[src/rtl/axi_read_arbiter_pkg.sv]
// Shared definitions for the AXI read-port arbiter: bus widths and FSM state encoding.
// Build option AXI_READ_ARB_FIXED_PRIORITY_EN is honoured by the arbiter files, not here.
package axi_read_arbiter_pkg;

   localparam int AXI_DATA_WIDTH = 32;
   localparam int AXI_ADDR_WIDTH = 32;
   localparam int AXI_LEN_WIDTH  = 8;

   typedef enum logic [1:0] {
      IDLE = 2'd0,
      ADDR = 2'd1,
      DATA = 2'd2
   } arb_state_t;

endpackage

[src/rtl/axi_read_arbiter_rr_arbiter.sv]
// Combinational request picker: round-robin after last_grant, or lowest index when
// AXI_READ_ARB_FIXED_PRIORITY_EN is defined (last_grant is then ignored).
module axi_read_arbiter_rr_arbiter
   import axi_read_arbiter_pkg::*;
#(
   parameter int NUM_MASTERS = 2,
   parameter int GRANT_WIDTH = 1
) (
   input  logic [NUM_MASTERS-1:0] req,
   input  logic [GRANT_WIDTH-1:0] last_grant,
   output logic [NUM_MASTERS-1:0] grant,
   output logic [GRANT_WIDTH-1:0] grant_idx
);

   logic [NUM_MASTERS-1:0] pick_vec;

`ifdef AXI_READ_ARB_FIXED_PRIORITY_EN
   logic unused_last_grant;
   assign unused_last_grant = ^last_grant;
   assign pick_vec          = req;
`else
   // Requests above the previous winner take precedence; otherwise wrap to the bottom.
   logic [NUM_MASTERS-1:0] upper_mask;
   logic [NUM_MASTERS-1:0] upper_req;

   generate
      for (genvar gi = 0; gi < NUM_MASTERS; gi++) begin : g_mask
         assign upper_mask[gi] = (GRANT_WIDTH'(gi) > last_grant);
      end
   endgenerate

   assign upper_req = req & upper_mask;
   assign pick_vec  = (|upper_req) ? upper_req : req;
`endif

   always_comb begin
      grant_idx = '0;
      for (int i = NUM_MASTERS - 1; i >= 0; i--) begin
         if (pick_vec[i]) begin
            grant_idx = GRANT_WIDTH'(i);
         end
      end
   end

   generate
      for (genvar gi = 0; gi < NUM_MASTERS; gi++) begin : g_onehot
         assign grant[gi] = pick_vec[gi] && (grant_idx == GRANT_WIDTH'(gi));
      end
   endgenerate

endmodule

[src/rtl/axi_read_arbiter.sv]
// Shares one AXI read port (AR/R) between NUM_MASTERS clients, one whole burst per grant.
// Define AXI_READ_ARB_FIXED_PRIORITY_EN for fixed lowest-index priority instead of round-robin.
module axi_read_arbiter
   import axi_read_arbiter_pkg::*;
#(
   parameter int NUM_MASTERS = 2,
   parameter int GRANT_WIDTH = 1
) (
   input  logic                                   clk,
   input  logic                                   reset,
   input  logic [AXI_ADDR_WIDTH*NUM_MASTERS-1:0]  client_araddr,
   input  logic [AXI_LEN_WIDTH*NUM_MASTERS-1:0]   client_arlen,
   input  logic [NUM_MASTERS-1:0]                 client_arvalid,
   output logic [NUM_MASTERS-1:0]                 client_arready,
   input  logic [NUM_MASTERS-1:0]                 client_rready,
   output logic [NUM_MASTERS-1:0]                 client_rvalid,
   output logic [AXI_DATA_WIDTH-1:0]              client_rdata,
   output logic [AXI_ADDR_WIDTH-1:0]              axi_araddr,
   output logic [AXI_LEN_WIDTH-1:0]               axi_arlen,
   output logic                                   axi_arvalid,
   input  logic                                   axi_arready,
   input  logic                                   axi_rvalid,
   output logic                                   axi_rready,
   input  logic [AXI_DATA_WIDTH-1:0]              axi_rdata
);

   arb_state_t                 state_reg;
   arb_state_t                 state_next;
   logic [GRANT_WIDTH-1:0]     grant_reg;
   logic [AXI_LEN_WIDTH-1:0]   beat_count_reg;
   logic [GRANT_WIDTH-1:0]     last_grant;
   logic [NUM_MASTERS-1:0]     arb_grant;
   logic [GRANT_WIDTH-1:0]     arb_idx;
   logic [NUM_MASTERS-1:0]     grant_sel;
   logic [AXI_ADDR_WIDTH-1:0]  client_addr [NUM_MASTERS];
   logic [AXI_LEN_WIDTH-1:0]   client_len  [NUM_MASTERS];
   logic                       rd_xfer;
   logic                       last_beat;

   generate
      for (genvar gi = 0; gi < NUM_MASTERS; gi++) begin : g_client
         assign client_addr[gi] = client_araddr[gi*AXI_ADDR_WIDTH +: AXI_ADDR_WIDTH];
         assign client_len[gi]  = client_arlen[gi*AXI_LEN_WIDTH +: AXI_LEN_WIDTH];
         assign grant_sel[gi]   = (grant_reg == GRANT_WIDTH'(gi));
      end
   endgenerate

   axi_read_arbiter_rr_arbiter #(
      .NUM_MASTERS (NUM_MASTERS),
      .GRANT_WIDTH (GRANT_WIDTH)
   ) u_rr_arbiter (
      .req        (client_arvalid),
      .last_grant (last_grant),
      .grant      (arb_grant),
      .grant_idx  (arb_idx)
   );

   assign rd_xfer   = (state_reg == DATA) && axi_rvalid && axi_rready;
   assign last_beat = rd_xfer && (beat_count_reg == '0);

   always_ff @(posedge clk or negedge reset) begin
      if (!reset) begin
         state_reg <= IDLE;
      end else begin
         state_reg <= state_next;
      end
   end

   always_comb begin
      state_next = state_reg;
      case (state_reg)
         IDLE:    if (|arb_grant)  state_next = ADDR;
         ADDR:    if (axi_arready) state_next = DATA;
         DATA:    if (last_beat)   state_next = IDLE;
         default: state_next = IDLE;
      endcase
   end

   always_comb begin
      axi_arvalid    = 1'b0;
      axi_rready     = 1'b0;
      client_arready = '0;
      client_rvalid  = '0;
      case (state_reg)
         ADDR: begin
            axi_arvalid    = 1'b1;
            client_arready = grant_sel & {NUM_MASTERS{axi_arready}};
         end
         DATA: begin
            axi_rready    = |(client_rready & grant_sel);
            client_rvalid = grant_sel & {NUM_MASTERS{axi_rvalid}};
         end
         default: ;
      endcase
   end

   // Address fields come straight from the winner; AXI requires clients to hold them.
   assign axi_araddr   = client_addr[grant_reg];
   assign axi_arlen    = client_len[grant_reg];
   assign client_rdata = axi_rdata;

   always_ff @(posedge clk or negedge reset) begin
      if (!reset) begin
         grant_reg      <= '0;
         beat_count_reg <= '0;
      end else if ((state_reg == IDLE) && (|arb_grant)) begin
         grant_reg      <= arb_idx;
         beat_count_reg <= client_len[arb_idx];
      end else if (rd_xfer && (beat_count_reg != '0)) begin
         beat_count_reg <= beat_count_reg - 1'b1;
      end
   end

`ifdef AXI_READ_ARB_FIXED_PRIORITY_EN
   assign last_grant = '0;
`else
   logic [GRANT_WIDTH-1:0] last_grant_reg;

   // Starts at the top index so client 0 is first after reset.
   always_ff @(posedge clk or negedge reset) begin
      if (!reset) begin
         last_grant_reg <= GRANT_WIDTH'(NUM_MASTERS - 1);
      end else if (last_beat) begin
         last_grant_reg <= grant_reg;
      end
   end

   assign last_grant = last_grant_reg;
`endif

endmodule

[config.mk]
export PLATFORM = ihp-sg13g2
export DESIGN_NAME = axi_read_arbiter
export DESIGN_NICKNAME = d
export VERILOG_FILES = /design/src/rtl/axi_read_arbiter_pkg.sv /design/src/rtl/axi_read_arbiter_rr_arbiter.sv /design/src/rtl/axi_read_arbiter.sv
export SDC_FILE = /design/constraint.sdc
export NUM_CORES = 1
export LEC_CHECK = 0
export BUFFER_PORTS_ARGS = -buffer_cell sg13g2_buf_2
export CAP_MARGIN = 10
export CORE_ASPECT_RATIO = 0.6
export CORE_MARGIN = 17
export CORE_UTILIZATION = 35
export CTS_CLUSTER_SIZE = 7
export DETAILED_ROUTE_END_ITERATION = 7
export GPL_ROUTABILITY_DRIVEN = 0
export PLACE_DENSITY_LB_ADDON = 0.2
export SYNTH_ARGS = -nofsm -noshare
export SYNTH_HDL_FRONTEND = slang
export SYNTH_HIERARCHICAL = 1
export SYNTH_SLANG_ARGS = --single-unit
[constraint.sdc]
create_clock -name clk -period 1.7 [get_ports clk]
set_clock_uncertainty 0.15 [all_clocks]
set_input_delay 0.34 -clock clk [delete_from_list [all_inputs] [get_ports clk]]
set_output_delay 0.34 -clock clk [all_outputs]
set_load 0.02 [all_outputs]
==> run_results.csv, run 1 <==
group,metric,value,unit
run_status,status,"finished clean",
sta,setup_viol,0,
floorplan,start_util,37.9,%
sta,whs,0.168,ns
synth,yosysSeqAreaShare,23.7,%
floorplan,dieArea,0.0142,mm2
clocking,cts.root.buffer_cell,"buf_4",
sta,tns,0,ns
power,leakagePower,211,nW
floorplan,dieWidth,143,um
layout,area_growth,41.5,%
clocking,cts_tree,"done",
setup_path,crit_chain,"buf_2 -> buf_1 -> mux2_1 -> buf_2",
synth,synth-xor-area-share,0,%
synth,yosys-top-cells-count,"mux2_1 (48), buf_1 (38), nand2_1 (13)",
placement,dpl.hpwl,8.02,mm
synth,yosysTopAreaCellShare,35.0,%
sta,period_minus_slack,1.58,ns
global_route,grt_max_degree,9,
synth,synth_comb_area_leader,"multiplexers",
synth,netlist_area,0.00249,mm2
sta,worst_pin_slew,0.387,ns
clocking,clk_path_buf_depth,2,
synth,synth_most_common_cell,"mux2_1",
layout,final_area,0.00352,mm2
setup_path,start_kind,"flop",
clocking,cts-resized-gates,0,
synth,yosysTopAreaCell,"mux2_1",
routing,ant_nets,0,
sta,setup_ws,0.119,ns
global_route,antenna_found_initial,0,
synth,synth-seq-cells,12,
global_route,track_usage,8.40,%
clocking,numCtsBuffers,3,
synth,synth_area_leaders,"mux2_1 (35%), dfrbpq_1 (24%), buf_1 (11%)",
routing,wl,9.05,mm
global_route,grt_pass1_wl,13.2,mm
setup_path,cp.arrival,1.09,ns
layout,fin_cells,290,
setup_path,worstPathRequired,1.21,ns
setup_path,cpMaxStageDelayCell,"dfrbpq_1",
setup_path,path_class,"flop to output port",
synth,synth_compound_area_share,6.42,%
layout,diodes,0,
synth,syn_inst,182,
sta,hold_viol_final,0,
global_route,first_global_vias,1733,
clocking,clkTransAtPathRegs,0.04,ns
layout,largest_reg_flops,8,
setup_path,crit_fanout,8,
clocking,hold_buffers,0,
floorplan,boundaryPins,198,
synth,syn_avg_cell_area,13.7,um2
placement,placed_cell_area,0.00347,mm2
placement,placedCellCount,287,
placement,port-buffer-count,133,
routing,wl_metal3,3.95,mm
synth,synthDistinctLibCells,25,
power,powerDensity,540,mW/mm2
sta,slew_violations,0,
routing,metal2Wirelength,4.81,mm
floorplan,coreArea,0.00656,mm2
power,vdd_ir_drop_max,6.36,mV
placement,dpl_worst_slack,0.247,ns
synth,synth-main-ff-cell,"dfrbpq_1",
routing,drc,0,
setup_path,slowest_delay,0.23,ns
layout,nets,412,
synth,yosysWarnings,4,
routing,vias,1668,
run,maxCapViolCount,0,
routing,dr_wl_metal4,257,um
synth,synthMuxAreaShare,35.8,%
routing,initialDrtViolationCount,87,
sta,fin_crit_sh,93.0,%
floorplan,nWellTaps,0,
floorplan,num_rows,16,
synth,syn-num-nets,302,
routing,wl_per_cell,31.2,um
sta,drv_fanout,0,
clocking,htreeDepth,1,
clocking,clk_latency,0.18,ns
sta,rsz0062_at_grt,"no",
layout,fill_cells,400,
layout,final_layout_size_suffix_gt1_share,48.6,%
clocking,cts_setup_buffers,0,
routing,vias_per_cell,5.75,
sta,clock.fmax,633,MHz
clocking,cts_sinks,12,
routing,first_pass_iters,4,
synth,synthSimpleGateAreaFrac,19.5,%
global_route,gr-total-overflow,0,
setup_path,worstSetupEndpointType,"output port",
sta,slew_headroom,84.6,%
setup_path,crit_path_frequent_cell,"buf_2",
min_path,hp-class,"input port to flop",
floorplan,die_y,99.3,um
metal layers:
layer	part of all wire (%)	vias to the layer above	global-route usage (%)
Metal5	0.31	-	0
Metal4	2.8	8	0.876
Metal3	44	46	13.5
Metal2	53	789	20.2
Metal1	-	825	-
power breakdown:
| group | total (W) | switching (W) | internal (W) |
|---|---|---|---|
| sequential | 0.000633 | 0.0000787 | 0.000554 |
| clock | 0.000129 | 0.0000642 | 0.0000651 |
| combinational | 0.00114 | 0.000581 | 0.000555 |
| total | 0.00190 | 0.000724 | 0.00117 |
placed cells by master (no fill, tap or decap), types with 3 or more instances in the layout:
cell type,netlist,layout
nand2b_1,3,3
nor2_1,7,7
nor3_1,3,3
and2_1,3,3
inv_1,10,10
buf_1,38,10
a22oi_1,3,3
buf_2,1,135
a21oi_1,7,7
dfrbpq_1,12,12
mux2_1,48,48
buf_4,0,3
nand4_1,4,4
o21ai_1,7,7
nand3_1,10,10
nand2_1,13,13
area by class of cell:
class / instances / area, um2 / area share (%)
multi-input cells: 120 / 1530 / 43.6
repair buffers: 145 / 1300 / 36.9
flip-flops and latches: 12 / 588 / 16.7
inverters: 10 / 54.4 / 1.55
clock buffers: 3 / 43.5 / 1.24
critical path, delay by kind of cell (launching register included):
kind | cells | cell delay, ns
muxes | 1 | 0.21
buffers and inverters | 3 | 0.47
DFF | 1 | 0.23
through the flow:
stage / util, % / power (W)
global placement: 53.0 / 0.00176
detailed placement: 53.0 / 0.00177
finish: 53.6 / 0.00190
CTS: 53.6 / 0.00190
floorplan: - / 0.00142
global route: 53.6 / 0.00202
final timing paths:
check	from	endpoint	slack (ns)	depth (start not counted)
worst max-delay path	grant_reg	axi_araddr[21]	0.12	4
worst min-delay path	axi_arready	state_reg[0]	0.17	2
worst max register to register	beat_count_reg[3]	last_grant	0.36	4
worst min register to register	last_grant	last_grant	0.18	1
max in group asynchronous	reset	state_reg[1]	0.88	2
min in group asynchronous	reset	beat_count_reg[7]	0.22	1
cells by family (layout without fill, tap and decap cells):
family	count (synthesis)	count (layout)
AO/OA/AOI/OAI	17	17
flip-flops	12	12
buffers and inverters	50	158
AND/OR/NAND/NOR	54	54
multiplexers	49	49
Note: power is estimated with default switching activity, not from simulation.
==> run 2, diff against run 1 <==
Settings changed: ABC_AREA from default to 1, CELL_PAD_IN_SITES_DETAIL_PLACEMENT from default to 0, CELL_PAD_IN_SITES_GLOBAL_PLACEMENT from default to 1, CORE_UTILIZATION 35 to 22.
==> run 2 against run 1 <==
  * Global-route usage is 3.3 points lower
  * Fmax increased by 1.9%
  * Cell area grew 2.9%
  * Worst hold slack worse by 0.026 ns
  * Sequential power is 2% lower
==> run_results.csv, run 2 <==
group,metric,value,unit
sta,fin_crit_sh,91.2,%
layout,layout_common_cells,"buf_2 (136), mux2_1 (36), nand2_1 (35)",
placement,port-buffer-count,133,
clocking,hold_buffers,0,
run,maxCapViolCount,0,
setup_path,r2r_setup_slack,0.32,ns
global_route,grt_pass1_wl,11.9,mm
synth,yosysTopAreaCell,"mux2_1",
floorplan,dieArea,0.0202,mm2
routing,drc,0,
routing,wl_per_cell,25.2,um
power,powerDensity,587,mW/mm2
routing,first_pass_iters,4,
power,seq_power_share,29.1,%
global_route,gr-total-overflow,0,
sta,period_minus_slack,1.55,ns
power,power_frac_clock,5.9,%
placement,dpl.hpwl,7.26,mm
layout,utilization,33.1,%
floorplan,nWellTaps,0,
power,intPower,0.00127,W
setup_path,crit_fanout,8,
power,combPwrFrac,65.0,%
layout,multi_input_area,0.00152,mm2
floorplan,boundaryPins,198,
setup_path,worstPathRequired,1.21,ns
clocking,cts_tree,"done",
routing,wl_metal3,4.40,mm
clocking,clk_latency,0.17,ns
setup_path,start_kind,"flop",
layout,area_growth,43.4,%
layout,fill_cells,754,
synth,synth-main-ff-cell,"dfrbpq_1",
min_path,hp-class,"flop to flop",
setup_path,worstSetupEndpointType,"output port",
sta,drv_fanout,0,
global_route,first_global_vias,1786,
global_route,antenna_found_initial,0,
routing,ant_nets,0,
floorplan,coreArea,0.0109,mm2
floorplan,start_util,23.1,%
synth,synth-seq-cells,12,
setup_path,path_class,"flop to output port",
layout,nets,443,
layout,largest_reg_flops,8,
floorplan,num_rows,21,
sta,clock.fmax,645,MHz
clocking,cts-resized-gates,0,
sta,hold_viol_final,0,
sta,slew_headroom,90.3,%
routing,dr_wl_metal4,7,um
clocking,cts_setup_buffers,0,
sta,slew_violations,0,
clocking,cts.root.buffer_cell,"buf_4",
synth,yosysTopAreaCellShare,25.9,%
synth,netlist_area,0.00252,mm2
run_status,status,"finished clean",
clocking,cts_sinks,12,
power,switching_share,40.2,%
floorplan,dieWidth,172,um
clocking,clkTransAtPathRegs,0.05,ns
layout,final_common_cell,"buf_2",
routing,metal2Wirelength,3.70,mm
sta,setup_viol,0,
clocking,numCtsBuffers,3,
global_route,grt_max_degree,9,
synth,synth_most_common_cell,"buf_1",
power,vdd_ir_drop_max,14.0,mV
sta,tns,0,ns
synth,yosys-top-cells-count,"buf_1 (40), mux2_1 (36), nand2_1 (35)",
power,power,0.00212,W
synth,yosysSeqAreaShare,23.3,%
power,p_sw,0.000855,W
synth,syn_avg_cell_area,12.2,um2
global_route,track_usage,5.12,%
floorplan,die_y,117,um
routing,wl,8.10,mm
routing,vias,1593,
clocking,clk_path_buf_depth,2,
synth,synth_area_leaders,"mux2_1 (26%), dfrbpq_1 (23%), buf_1 (12%)",
synth,synthDistinctLibCells,21,
sta,rsz0062_at_grt,"no",
setup_path,cp.arrival,1.06,ns
power,leakagePower,475,nW
sta,worst_pin_slew,0.244,ns
routing,initialDrtViolationCount,21,
synth,syn-num-nets,327,
layout,diodes,0,
layout,final-seq-area,588,um2
layout,final_layout_size_suffix_gt1_share,47.4,%
clocking,htreeDepth,1,
synth,yosysWarnings,4,
synth,syn_inst,207,
routing,vias_per_cell,4.96,
==> run 2: cell types whose count changed in the layout (fill, tap and decap cells not counted), sizes merged, moves of 6 or more <==
cell	previous run	this run
nand2	13	39
buf	148	154
inv	10	21
nand3	10	2
o21ai	7	25
mux2	49	36
==> run 2: kinds of logic (layout without fill, tap and decap cells) <==
| group | after synthesis | in the layout | share of synthesized area (%) |
|---|---|---|---|
| DFF | 12 | 12 | 23.3 |
| xor gates and xnor gates | 3 | 3 | 1.73 |
| AOI/OAI and AO/OA | 37 | 37 | 14.1 |
| muxes | 36 | 36 | 25.9 |
| and+or+nand+nor | 58 | 58 | 18.6 |
| buffers and inverters | 61 | 175 | 16.4 |
==> run 2: stage by stage <==
step / setup slack [ns] / area [um2] / cells / hold slack [ns]
after floorplan: 0.353 / 2520 / 207 / 0.117
after global placement: 0.285 / 3580 / 318 / 0.129
after detailed placement: 0.256 / 3580 / 318 / 0.130
after CTS: 0.124 / 3620 / 321 / 0.143
after global routing: 0.0718 / 3620 / 321 / 0.163
final: 0.149 / 3620 / 321 / 0.141
==> run 2: final timing paths <==
path,start,endpoint,cells after the start
worst min register to register,beat_count_reg[7],beat_count_reg[7],2
worst max register to register,beat_count_reg[1],beat_count_reg[5],9
min in group asynchronous,reset,state_reg[1],1
max in group asynchronous,reset,beat_count_reg[7],2
worst min-delay path,beat_count_reg[7],beat_count_reg[7],2
worst max-delay path,grant_reg,axi_araddr[21],4
==> run 2: power by group through the flow <==
| stage | clock, W | combinational (W) | sequential [W] |
|---|---|---|---|
| after global routing | 0.000138 | 0.00152 | 0.000629 |
| after global placement | 0 | 0.00140 | 0.000625 |
| after floorplan | 0 | 0.000954 | 0.000613 |
| after detailed placement | 0 | 0.00139 | 0.000625 |
| final | 0.000125 | 0.00138 | 0.000619 |
| after CTS | 0.000129 | 0.00140 | 0.000619 |
==> run 2: critical path, cell delays in order (launching register included) <==
cell and delay [ns]:
dfrbpq_1 0.24, buf_1 0.12, buf_1 0.22, mux2_1 0.21
buf_2 0.10
==> run 2: final cells by class <==
type | instances | area share (%)
flip-flops and latches | 12 | 16.2
repair buffers | 151 | 37.1
multi-input cells | 134 | 42.1
clock buffers | 3 | 1.20
inverters | 21 | 3.41
==> run 2: routing by layer <==
metal | GRT usage (%) | share of wire, % | vias to the layer above
Metal1 | - | - | 878
Metal2 | 10.3 | 46 | 709
Metal3 | 10.0 | 54 | 6
Metal4 | 0.0444 | 0.086 | 0
Metal5 | 0 | 0 | -
==> run 3, diff against run 2 <==
Settings changed: ABC_AREA 1 to default, CORE_UTILIZATION 22 to 23, GPL_ROUTABILITY_DRIVEN 0 to default.
==> run 3 against run 2 <==
  * Clock-buffer cell count unchanged
  * Routed wire length increased by 5.6%
  * Critical path depth unchanged
  * Global-route usage increased by 0.77 points
  * Flip-flop and latch count unchanged
  * Cell area decreased by 2.3%
  * Cell count decreased by 9.7%
  * Largest power group unchanged
  * Highest routed layer unchanged
==> run_results.csv, run 3 (synthesized netlist as in run 1, its figures left out) <==
group,metric,value,unit
run_status,status,"finished clean",
layout,layout_common_cells,"buf_2 (136), mux2_1 (48), nand2_1 (13)",
global_route,first_global_vias,1840,
placement,gp_congestion,0.598,
routing,drc,0,
placement,dpl.hpwl,7.57,mm
clocking,htreeDepth,1,
power,seq_power_share,33.4,%
global_route,track_usage,5.88,%
floorplan,boundaryPins,198,
clocking,cts_sinks,12,
sta,slew_headroom,88.5,%
placement,port-buffer-count,133,
sta,rsz0062_at_grt,"no",
power,intPower,0.00119,W
clocking,cts.root.buffer_cell,"buf_4",
layout,final_layout_size_suffix_gt1_share,49.3,%
sta,period_minus_slack,1.54,ns
layout,largest_reg_flops,8,
routing,vias_per_cell,5.44,
floorplan,dieArea,0.0193,mm2
sta,drv_fanout,0,
clocking,cts_tree,"done",
sta,slew_violations,0,
setup_path,worstPathRequired,1.21,ns
clocking,clkTransAtPathRegs,0.05,ns
floorplan,coreArea,0.0101,mm2
global_route,grt_pass1_wl,12.5,mm
sta,fin_crit_sh,90.6,%
power,vdd_ir_drop_max,4.49,mV
global_route,antenna_found_initial,0,
power,power_frac_clock,6.6,%
clocking,clk_path_buf_depth,2,
clocking,cts-resized-gates,0,
routing,initialDrtViolationCount,53,
layout,nets,412,
routing,ant_nets,0,
floorplan,nWellTaps,0,
power,switching_share,37.6,%
layout,fin_cells,290,
floorplan,num_rows,20,
routing,vias,1577,
clocking,hold_buffers,0,
power,powerDensity,540,mW/mm2
setup_path,cp.arrival,1.05,ns
routing,wl_per_cell,29.5,um
clocking,clk_latency,0.17,ns
sta,setup_viol,0,
routing,first_pass_iters,4,
clocking,numCtsBuffers,3,
power,leakagePower,434,nW
setup_path,worstSetupEndpointType,"output port",
global_route,gr-total-overflow,0,
sta,clock.fmax,649,MHz
setup_path,path_class,"flop to output port",
sta,worst_pin_slew,0.288,ns
layout,area_growth,42.3,%
layout,final_common_cell,"buf_2",
floorplan,die_y,115,um
floorplan,start_util,24.6,%
run,maxCapViolCount,0,
power,combPwrFrac,60.0,%
clocking,cts_setup_buffers,0,
layout,fill_cells,671,
placement,placedCellCount,287,
sta,tns,0,ns
global_route,grt_max_degree,9,
setup_path,crit_fanout,8,
floorplan,dieWidth,168,um
power,p_sw,0.000718,W
power,power,0.00191,W
setup_path,start_kind,"flop",
min_path,hp-class,"input port to flop",
routing,wl,8.56,mm
sta,hold_viol_final,0,
layout,diodes,0,
## run 3: worst max-delay path: stages (launching register included)
cell and delay, ns:
dfrbpq_1 0.30, buf_8 0.14, buf_2 0.15, mux2_1 0.19
buf_2 0.10
## run 3: metal layers
layer / up-vias / global-route usage, % / routed length [um]
Metal1: 825 / - / -
Metal2: 732 / 13.0 / 4290
Metal3: 20 / 10.8 / 4210
Metal4: 0 / 0.0499 / 60
Metal5: - / 0 / 0
## run 3: final timing paths
kind,slack [ns],depth (start not counted),from,end
max in group asynchronous,0.89,2,reset,beat_count_reg[5]
min,0.17,2,axi_arready,state_reg[0]
max reg2reg,0.39,4,grant_reg,last_grant
max,0.16,4,grant_reg,axi_arlen[5]
min in group asynchronous,0.26,1,reset,grant_reg
min reg2reg,0.20,1,last_grant,last_grant
## run 3: through the flow
stage	instance area, um2	hold WS, ns	setup slack, ns	util [%]
after floorplan	2490	0.149	0.378	-
after CTS	3540	0.168	0.142	34.9
after global routing	3540	0.180	0.0867	34.9
after detailed placement	3490	0.178	0.248	34.5
final	3540	0.168	0.159	34.9
after global placement	3490	0.182	0.267	34.5
## run 3: cell type report
cell class	instances	area (um2)	share of cell area, %
clock buffer	3	43.5	1.23
inverter	10	54.4	1.54
multi-input combinational	120	1530	43.4
sequential	12	588	16.6
timing repair buffer	145	1320	37.2
## run 3: power groups by stage
stage	clock network (W)	registers [W]	logic [W]
6_report	0.000127	0.000638	0.00115
4_1_cts	0.000129	0.000635	0.00116
3_5_place_dp	0	0.000639	0.00116
5_1_grt	0.000140	0.000652	0.00125
2_1_floorplan	0	0.000609	0.000807
3_3_place_gp	0	0.000647	0.00117
